### src/rtl/seq_gen.sv
// -----------------------------------------------------------------------------
// seq_gen -- serial pattern generator
//
// Purpose:
//   On start, captures a pattern, a length and a repeat count, then shifts
//   pattern[len]..pattern[0] out MSB first, reps+1 times. A one-cycle done
//   pulse follows the final bit, after which the block returns to IDLE.
//   All outputs are registered, so the first bit appears on dout the cycle
//   after start is sampled.
//
// Configuration:
//   SEQ_GEN_GAP_EN  when defined, one idle GAP cycle (busy=1, dout_valid=0)
//                   separates consecutive repetitions. When undefined, the
//                   GAP state does not exist and repetitions are contiguous.
//
// Ports:
//   clk         in   single clock, rising edge
//   rst_n       in   synchronous reset, active HIGH (1 = reset)
//   start       in   transmit request, sampled only in IDLE
//   pattern     in   [PAT_W-1:0] bits to send, captured on start
//   len         in   [$clog2(PAT_W)-1:0] number of bits minus one
//   reps        in   [REP_W-1:0] extra repetitions (frame sent reps+1 times)
//   dout        out  serial data, 0 whenever dout_valid is 0
//   dout_valid  out  dout carries a pattern bit
//   busy        out  1 in every state except IDLE
//   done        out  single-cycle pulse after the final bit
// -----------------------------------------------------------------------------
module seq_gen #(
  parameter int PAT_W = 8,
  parameter int REP_W = 4
) (
  input  logic                     clk,
  input  logic                     rst_n,
  input  logic                     start,
  input  logic [PAT_W-1:0]         pattern,
  input  logic [$clog2(PAT_W)-1:0] len,
  input  logic [REP_W-1:0]         reps,
  output logic                     dout,
  output logic                     dout_valid,
  output logic                     busy,
  output logic                     done
);

  localparam int LEN_W = $clog2(PAT_W);
  localparam logic [LEN_W-1:0] LEN_ONE = LEN_W'(1);
  localparam logic [REP_W-1:0] REP_ONE = REP_W'(1);

`ifdef SEQ_GEN_GAP_EN
  typedef enum logic [1:0] {IDLE, SHIFT, GAP, DONE} state_t;
`else
  typedef enum logic [1:0] {IDLE, SHIFT, DONE} state_t;
`endif

  state_t             state_q, state_d;
  logic [PAT_W-1:0]   pat_q, pat_d;
  logic [LEN_W-1:0]   len_q, len_d;
  logic [REP_W-1:0]   rep_q, rep_d;
  logic [LEN_W-1:0]   idx_q, idx_d;
  logic               dout_q, dout_d;
  logic               valid_q, valid_d;
  logic               busy_q, busy_d;
  logic               done_q, done_d;
  logic [LEN_W-1:0]   idx_dec;

  // State register. Reset wins over everything, including a start in the
  // same cycle and any frame in flight, so an aborted frame never pulses done.
  always_ff @(posedge clk) begin
    if (rst_n) begin
      state_q <= IDLE;
      pat_q   <= '0;
      len_q   <= '0;
      rep_q   <= '0;
      idx_q   <= '0;
      dout_q  <= 1'b0;
      valid_q <= 1'b0;
      busy_q  <= 1'b0;
      done_q  <= 1'b0;
    end else begin
      state_q <= state_d;
      pat_q   <= pat_d;
      len_q   <= len_d;
      rep_q   <= rep_d;
      idx_q   <= idx_d;
      dout_q  <= dout_d;
      valid_q <= valid_d;
      busy_q  <= busy_d;
      done_q  <= done_d;
    end
  end

  // Next-state and next-output logic. Outputs are computed for the state
  // being entered, so idx_q always names the bit currently on dout.
  always_comb begin
    state_d = state_q;
    pat_d   = pat_q;
    len_d   = len_q;
    rep_d   = rep_q;
    idx_d   = idx_q;
    dout_d  = 1'b0;
    valid_d = 1'b0;
    busy_d  = 1'b0;
    done_d  = 1'b0;
    idx_dec = idx_q - LEN_ONE;

    case (state_q)
      IDLE: begin
        if (start) begin
          pat_d   = pattern;
          len_d   = len;
          rep_d   = reps;
          idx_d   = len;
          state_d = SHIFT;
          dout_d  = pattern[len];
          valid_d = 1'b1;
          busy_d  = 1'b1;
        end
      end

      SHIFT: begin
        busy_d = 1'b1;
        if (idx_q != '0) begin
          idx_d   = idx_dec;
          dout_d  = pat_q[idx_dec];
          valid_d = 1'b1;
        end else if (rep_q != '0) begin
          // Repetition boundary: counting down the remaining repeats means
          // reps at its maximum never needs a wider counter.
          rep_d = rep_q - REP_ONE;
          idx_d = len_q;
`ifdef SEQ_GEN_GAP_EN
          state_d = GAP;
`else
          dout_d  = pat_q[len_q];
          valid_d = 1'b1;
`endif
        end else begin
          state_d = DONE;
          done_d  = 1'b1;
        end
      end

`ifdef SEQ_GEN_GAP_EN
      GAP: begin
        state_d = SHIFT;
        busy_d  = 1'b1;
        dout_d  = pat_q[len_q];
        valid_d = 1'b1;
      end
`endif

      DONE: begin
        state_d = IDLE;
      end

      default: begin
        state_d = IDLE;
      end
    endcase
  end

  assign dout       = dout_q;
  assign dout_valid = valid_q;
  assign busy       = busy_q;
  assign done       = done_q;

endmodule

### config.mk
export PLATFORM = asap7
export DESIGN_NAME = seq_gen
export DESIGN_NICKNAME = d
export VERILOG_FILES = /design/src/rtl/seq_gen.sv
export SDC_FILE = /design/constraint.sdc
export NUM_CORES = 1
export LEC_CHECK = 0
export BUFFER_PORTS_ARGS = -buffer_cell BUFx4_ASAP7_75t_R
export CAP_MARGIN = 20
export CORE_MARGIN = 1
export CORE_UTILIZATION = 45
export CORNER = TC
export CTS_CLUSTER_DIAMETER = 8
export DETAILED_ROUTE_END_ITERATION = 10
export GPL_ROUTABILITY_DRIVEN = 0
export PLACE_DENSITY_LB_ADDON = 0.1
export SETUP_SLACK_MARGIN = 40.0
export SYNTH_ARGS = -nofsm -noshare
export SYNTH_HDL_FRONTEND = slang
export SYNTH_SLANG_ARGS = --single-unit
### constraint.sdc
# times in ps, capacitances in fF
create_clock -name clk -period 357 [get_ports clk]
set_clock_uncertainty 5 [all_clocks]
set_input_delay 107.1 -clock clk [delete_from_list [all_inputs] [get_ports clk]]
set_output_delay 107.1 -clock clk [all_outputs]
set_load 3 [all_outputs]
==> metrics.txt, run 1 <==
DRT Wirelength 398 um; Vias/cell 6.690; htree depth 1; Mapped Nets about 180; synth-to-layout area growth 17.24%; CP Launch Type flip-flop; pwr/cell area between 9000 and 10000 mW/mm^2; pre-CTS WS approximately 60 ps; CTS Buf Count 3; first-pass GRT wire length between 600 and 700 um; measured slew at the worst slew-check pin approximately 120 ps; via count between 1500 and 2000; Setup Fix Bufs, Post-CTS 0; GRT overflow 0; crit-path cells INVx1 -> OR5x1 -> OAI21x1 -> AO21x1 -> OA211x2; Synth top area share 35.22%; Clock Tree Root BUFx2; Port Buffer Count 21; Sequential Area around 7 sq um; Commonest cells post-synth DFFHQNx1, INVx1, OA211x2, NAND2x1, AO21x1; CTS tree built; nature of the critical path endpoint flip-flop; Initial DRT Pass Iterations 3; Async SR Flop Fraction 0%; fmax about 3.7 GHz; Total Routing Usage GR around 6.8%; placement-stage cell area ~23 sq um; Clock Pin Slew Worst Setup and Hold Paths between 40 and 50 ps; Slew Viols, Final 0; Initial Util 46.55%; time the worst path needs with I/O delays and setup 266.7 ps; drt wl/cell around 1.7 um; static leakage about 18 nW; synth unique cells 27; status finished clean; die area about 75 sq um; FF+latch count, synth 24; crit-path max FO 7; DIE HEIGHT 8.645 um; ranking of synthesized cells by area DFFHQNx1, OA211x2, NAND2x1; Placed Cells 228; ys flop type DFFHQNx1; setup violators final 0; relative slew slack 63.74%; YS warnings 1; Nets around 200; Clock Sinks 24; post-route cell area 23.30 sq um; MaxCap Viol Count 0; Cells after Synth 164; post-cts hold buffer count 0; count leader, synth DFFHQNx1; residual DRC count 0; share of layout cells above drive strength 1 between 30% and 40%; Peak VDD IR about 2 mV; CTS resizes 0; Max Buffers Root-to-Sink 2; post-synthesis sequential area ratio 35.22%; worst hold path type in2reg; # IOs 22; synthesized area per cell ~0.12 sq um; arrival time worst endpoint roughly 310 ps; Critical Path Max Stage Delay 80 ps; post-route setup TNS 0 ps; Core Region about 43 sq um; period utilisation layout about three quarters; number of global-route vias before repair about 1500; fillers about 230; slowest stage cell, crit path DFFHQNx1; multi-input logic area 11.24 sq um; largest net degree at the start of global routing 21; RSZ-0062 raised after global routing false; synthesized area just under 20 sq um; First DRT Iteration DRCs 29; Critical Path RT approximately 400 ps; Antenna Cells 0; Final Hold Viols 0; Core Rows 24; Non-Filler Instances 232; clock latency at the later pin of the worst-skew pair 51 ps; Synth area leader DFFHQNx1; Die Wd between 8 and 9 um; final worst slack 90.28 ps; post-route ant nets 0; critical path class reg2reg; dpl hpwl just over 300 um; WHS a little under 70 ps
[flip-flops by register name, indices dropped and copies added, names as in the netlist]
register    cells
idx_q           3
len_q           3
busy            1
rep_q           4
dout_valid      1
pat_q           8
done            1
dout            1
state_q         2
[per-stage QoR]
stage               power [W]  utilization, %
floorplan           0.0001822               -
global placement    0.0001975           53.89
detailed placement  0.0001980           53.89
CTS                 0.0002314           54.58
global route        0.0002378           54.58
finish              0.0002305           54.58
[where the power goes]
part | internal, W | switching (W)
logic | 0.0000461 | 0.0000425
registers | 0.0000950 | 0.0000116
clock network | 0.00000996 | 0.0000254
total | 0.000151 | 0.0000795
[layout by cell type, fill, tap and decap left out]
cell,Yosys,layout
AND2x2,11,11
AND3x1,11,11
AND4x1,3,3
AND5x1,2,2
AO21x1,13,13
AO221x1,1,1
AO22x1,2,2
AO32x1,3,3
AOI211x1,2,2
AOI21x1,2,2
AOI221x1,1,1
BUFx2,6,3
BUFx3,1,3
BUFx4,0,21
DFFHQNx1,24,24
INVx1,20,20
INVx3,0,1
INVx4,1,1
NAND2x1,15,15
NAND3x1,1,1
NOR2x1,6,6
OA211x2,17,17
OA21x2,4,4
OAI21x1,5,5
OR2x2,2,2
OR3x1,6,6
OR4x1,3,3
OR5x1,1,1
[worst max-delay path, delay by kind of cell, from the launching register on]
kind / cells / cell delay, ps
simple gates: 1 / 55
buf+inv: 1 / 22
compound gates: 3 / 96
flops: 1 / 80
[worst paths after layout]
path	from	endpoint	slack [ps]	cells past startpoint
setup reg to reg	idx_q[1]$_SDFFE_PP0P_	rep_q[0]$_SDFFE_PP0P_	90	5
hold reg to reg	rep_q[2]$_SDFFE_PP0P_	rep_q[2]$_SDFFE_PP0P_	70	2
setup / recovery	idx_q[1]$_SDFFE_PP0P_	rep_q[0]$_SDFFE_PP0P_	90	5
hold / removal	rst_n	idx_q[2]$_SDFFE_PP0P_	69	2
[cells by family after synthesis]
group | after synthesis | share of synthesized area (%)
buffers and inverters | 29 | 8.217
AO/OA/AOI/OAI | 50 | 28.47
AND/OR/NAND/NOR | 61 | 28.10
flip-flops | 24 | 35.22
[metal layers]
layer / vias to the layer above / global-route usage [%] / wire, um
M3: 98 / 12.54 / 177
M6: 0 / 0 / 0
M7: - / 0 / 0
M1: 622 / - / -
M5: 0 / 2.166 / 13
M2: 818 / 16.32 / 166
M4: 14 / 1.796 / 39
[final cells by class]
cell class                      count  share of cell area (%)
Clock inverter                      1                  0.3129
Sequential cell                    24                   30.04
Timing Repair Buffer               24                   10.33
Tap cell                           48                   6.008
Multi-Input combinational cell    111                   48.25
Inverter                           21                   4.130
Clock buffer                        3                  0.9387
Power figures use the tool's default switching activity.
==> run 2, diff against run 1 <==
clock period = 254 ps   (was 357 ps; I/O delays follow)
==> run 2 against run 1 <==
Sequential cell count unchanged. Largest power group is now combinational logic. Hold slack worse by 30 ps. Critical endpoint is now dout$_SDFF_PP0_. Routed wire length up 12%. Register-to-register slack worse by 80 ps. Total power up 61%. Critical path depth up 1. Non-clock buffer count up 33. Global-route usage up 0.83 points.
==> metrics.txt, run 2 (synthesis results as in run 1) <==
status finished clean; Clock Pin Slew Worst Setup and Hold Paths about 40 ps; largest registers pat_q (8), rep_q (4); post-route cell area ~28 sq um; Sequential Area around 7.0 sq um; Die Wd just under 9 um; drt wl/cell between 1.5 and 2 um; Core Rows 24; R2R depth 6; measured slew at the worst slew-check pin 64.13 ps; die area approximately 75 sq um; most common cell after layout, fill and taps aside BUFx3; pwr/cell area 13440 mW/mm^2; DRT Wirelength around 450 um; most frequent cells in the layout BUFx3, DFFHQNx1, INVx1, OA211x2, BUFx4; crit-path max FO 7; static leakage about 25 nW; Worst R2R Start idx_q[2]$_SDFFE_PP0P_; Critical Path Max Stage Delay 64 ps; via count around 1700; Clock Tree Root BUFx2; largest net degree at the start of global routing 13; dpl hpwl between 300 and 400 um; post-route ant nets 0; max FFs per register 8; RSZ-0062 raised after global routing true; DIE HEIGHT ~8.6 um; Nets roughly 240; number of global-route vias before repair around 1600; arrival time worst endpoint 277 ps; MaxCap Viol Count 0; WHS 39.19 ps; Final Hold Viols 0; slowest stage cell, crit path DFFHQNx1; residual DRC count 0; relative slew slack roughly four fifths; Max Buffers Root-to-Sink 2; Placed Cells 243; Largest Register pat_q; Slew Viols, Final 0; Initial Util between 40% and 50%; Core Region 42.69 sq um; htree depth 1; GRT overflow 0; Non-Filler Instances around 260; First DRT Iteration DRCs 36; share of layout cells above drive strength 1 roughly half; crit path from idx_q[2]$_SDFFE_PP0P_; Worst R2R Setup Slack between 10 and 15 ps; period utilisation layout between 90% and 100%; CTS tree built; Total Routing Usage GR 7.581%; time the worst path needs with I/O delays and setup approximately 240 ps; Peak VDD IR approximately 2.6 mV; setup violators final 0; multi-input logic area about 12 sq um; CP endpoint dout$_SDFF_PP0_; post-route setup TNS 0 ps; # IOs 22; worst hold path type in2reg; hold wc startpoint rst_n; fmax just over 4 GHz; first-pass GRT wire length ~730 um; post-cts hold buffer count 0; CTS Buf Count 3; placement-stage cell area 24.41 sq um; nature of the critical path endpoint flip-flop; synth-to-layout area growth 38.81%; Initial DRT Pass Iterations 3; Antenna Cells 0; CP Launch Type flip-flop; crit-path cells BUFx3 -> AND2x4 -> AO21x1 -> OA211x2 -> OR4x1 -> NAND3x1; Clock Sinks 24; r2r endpoint dout$_SDFF_PP0_; Critical Path RT 288 ps; Port Buffer Count 21; clock latency at the later pin of the worst-skew pair ~50 ps; critical path class reg2reg; fillers about 220; Vias/cell approximately 6.4
-- run 2: changes by cell type in the layout (fill, tap and decap cells not counted), moves of 2 or more --
cell	previous run	this run
BUFx4	21	17
NAND2x1	15	9
INVx1	20	17
BUFx6f	0	10
INVx2	0	3
BUFx12f	0	2
BUFx3	3	28
NAND2x2	0	6
-- run 2: critical path: cells and delay by family, from the launching register on --
kind                   cells  cell delay (ps)
and+or+nand+nor            3               80
DFF                        1               64
buffers and inverters      1               30
AOI/OAI and AO/OA          2               52
-- run 2: what timing repair did --
item | 4_1_cts | 5_1_grt
resized for setup | 17 | 15
setup buffers | 12 | 6
endpoints found under the setup margin | 21 | 24
gates cloned | 0 | 0
pin swaps | 8 | 13
-- run 2: worst min path at each step --
stage	to	slack (ps)	cells past startpoint
6_report	len_q[2]$_SDFFE_PP0P_	39	2
5_1_grt	len_q[2]$_SDFFE_PP0P_	37	2
4_1_cts	len_q[2]$_SDFFE_PP0P_	40	2
3_5_place_dp	rep_q[2]$_SDFFE_PP0P_	73	2
3_3_place_gp	rep_q[2]$_SDFFE_PP0P_	72	2
2_1_floorplan	idx_q[1]$_SDFFE_PP0P_	66	1
-- run 2: layout make-up --
type	instances	area share [%]
inverter	21	3.647
sequential	24	25.37
clock buffer	3	0.7928
timing repair buffer	57	22.36
tap	48	5.074
multi-input combinational	111	42.76
-- run 2: through the flow --
stage | worst slack, ps | util, % | power [W]
finish | 10.66 | 64.62 | 0.0003706
global route | 8.593 | 64.62 | 0.0003830
CTS | 15.91 | 61.41 | 0.0003547
detailed placement | -8.065 | 57.17 | 0.0002933
global placement | -6.406 | 57.17 | 0.0002919
floorplan | 5.089 | - | 0.0002569
-- run 2: layer usage --
| layer | routed length (um) | global-route usage (%) |
|---|---|---|
| M2 | 187 | 17.66 |
| M3 | 213 | 14.56 |
| M4 | 28 | 1.579 |
| M5 | 17 | 2.965 |
| M6 | 0 | 0 |
| M7 | 0 | 0 |
-- run 2: where the power goes --
part	total, W	switching (W)	internal [W]
Combinational	0.000179	0.0000763	0.000103
Sequential	0.000146	0.0000124	0.000133
Clock	0.0000456	0.0000331	0.0000124
==> run 3, diff against run 2 <==
CORE_MARGIN = 1.2   (was 1)
SETUP_SLACK_MARGIN = 2.0   (was 40.0)
==> run 3 against run 2 <==
Die area up 9.5%. Utilization down 6.8 points. Clock-buffer cell count unchanged. Final area down 11%. Via count down 4.7%. Global-route usage down 1.1 points. Non-clock buffer count down 19. Critical path type unchanged. Critical endpoint unchanged. Highest routed layer unchanged.
==> metrics.txt, run 3 (synthesis results as in run 1) <==
critical path class reg2reg; Slew Viols, Final 0; worst hold path type in2reg; status finished clean; M3 WL ~190 um; hold path depth 2; Worst R2R Start idx_q[2]$_SDFFE_PP0P_; hold path endpoint idx_q[2]$_SDFFE_PP0P_; nature of the critical path endpoint flip-flop; Max Buffers Root-to-Sink 2; DRT Wirelength between 400 and 500 um; largest registers pat_q (8), rep_q (4); dpl hpwl 321.8 um; clock latency at the later pin of the worst-skew pair approximately 53 ps; Critical Path RT 289 ps; fillers around 230; Initial DRT Pass Iterations 3; period utilisation layout 97.11%; measured slew at the worst slew-check pin 48.22 ps; placement-stage cell area about 24 sq um; Worst R2R Setup Slack 7 ps; fin util ~58%; static leakage around 21 nW; # IOs 22; M2 Routed Length between 150 and 200 um; DIE HEIGHT about 9 um; Clock Tree Root BUFx2; First DRT Iteration DRCs 57; crit-path max FO 10; MaxCap Viol Count 0; post-route cell area roughly 25 sq um; Power Total between 0.0003 and 0.0004 W; share of layout cells above drive strength 1 39.90%; drt wl/cell between 1.5 and 2 um; die area roughly 82 sq um; post-route ant nets 0; GRT overflow 0; Vias/cell around 6.5; Clock Sinks 24; Nets approximately 220; Placed Cells ~240; CP top delay family simple AND/OR/NAND/NOR gates; htree depth 1; DR WL M4 between 30 and 40 um; synth-to-layout area growth 24.14%; most frequent cells in the layout DFFHQNx1, BUFx4, INVx1; pwr/cell area 13780 mW/mm^2; arrival time worst endpoint around 280 ps; Clock Pin Slew Worst Setup and Hold Paths between 40 and 50 ps; residual DRC count 0; Initial Util a little under half; Core Rows 24; Antenna Cells 0; number of global-route vias before repair between 1000 and 1500; Die Wd ~9.0 um; time the worst path needs with I/O delays and setup 246.6 ps; via count about 1600; fmax 4.054 GHz; Core Region approximately 43 sq um; Largest Register pat_q; R2R depth 6; crit-path cells BUFx6f -> AND2x2 -> AO21x1 -> OA211x2 -> OR4x1 -> NAND3x1; slowest stage cell, crit path DFFHQNx1; r2r endpoint dout$_SDFF_PP0_; post-route setup TNS 0 ps; Port Buffer Count 21; CP Launch Type flip-flop; Final Hold Viols 0; most common cell after layout, fill and taps aside DFFHQNx1; first-pass GRT wire length between 600 and 700 um; Peak VDD IR approximately 2.8 mV; largest net degree at the start of global routing 16; max FFs per register 8; setup violators final 0; CTS tree built; Critical Path Max Stage Delay ~66 ps; Setup Fix Bufs, Post-CTS 0; Non-Filler Instances approximately 250; Total Routing Usage GR between 6 and 7%; CP Buf/Inv Count 1; relative slew slack 84.93%; RSZ-0062 raised after global routing false; hold wc startpoint rst_n; CTS Buf Count 3
[run 3: cell count changes in the layout (fill, tap and decap cells not counted), moves of 2 or more]
cell / delta
DFFHQNx2: +2
BUFx4: +4
DFFHQNx1: -2
NAND2x1: +6
BUFx12f: -2
BUFx3: -13
BUFx6f: -8
INVx1: +3
INVx2: -3
NAND2x2: -6
[run 3: timing repair]
action / CTS / global route
endpoints found under the hold margin: 0 / 0
resized for setup: 1 / 2
hold buffers: 0 / 0
pin swaps: 1 / 3
gates cloned: 0 / 0
endpoints found under the setup margin: 1 / 1
[run 3: power breakdown]
part	leakage [nW]	internal (W)	switching [W]	total, W
registers	5.52	0.000134	0.0000131	0.000147
clock network	0.281	0.0000140	0.0000361	0.0000501
logic	14.7	0.0000770	0.0000660	0.000143
[run 3: worst max path at each step]
stage	from	end	cells past startpoint
floorplan	state_q[0]$_SDFFE_PP0P_	dout$_SDFF_PP0_	6
global placement	start	idx_q[0]$_SDFFE_PP0P_	6
detailed placement	start	idx_q[0]$_SDFFE_PP0P_	6
CTS	state_q[0]$_SDFFE_PP0P_	dout$_SDFF_PP0_	4
global route	idx_q[2]$_SDFFE_PP0P_	dout$_SDFF_PP0_	6
finish	idx_q[2]$_SDFFE_PP0P_	dout$_SDFF_PP0_	6
[run 3: layout make-up]
type | count | area, sq um | share of cell area, %
flip-flops and latches | 24 | 7.028 | 28.49
clock inverters | 1 | 0.07290 | 0.2955
multi-input cells | 111 | 11.24 | 45.57
well taps | 48 | 1.400 | 5.674
inverters | 21 | 0.9623 | 3.901
repair buffers | 38 | 3.747 | 15.19
clock buffers | 3 | 0.2187 | 0.8865
[run 3: metrics by stage]
stage               setup slack [ps]  hold WS (ps)
floorplan                      3.144         66.44
global placement              -5.533         71.37
detailed placement            -8.705         72.21
CTS                            2.846         38.65
global route                   2.959         36.96
finish                         7.353         39.09
[run 3: metal layers]
metal | share of wire (%) | vias to the layer above | track usage (%)
M3 | 46 | 86 | 11.95
M6 | 0 | 0 | 0
M5 | 3.9 | 0 | 1.836
M2 | 41 | 855 | 14.97
M1 | - | 650 | -
M7 | 0 | - | 0
M4 | 8.8 | 19 | 2.692
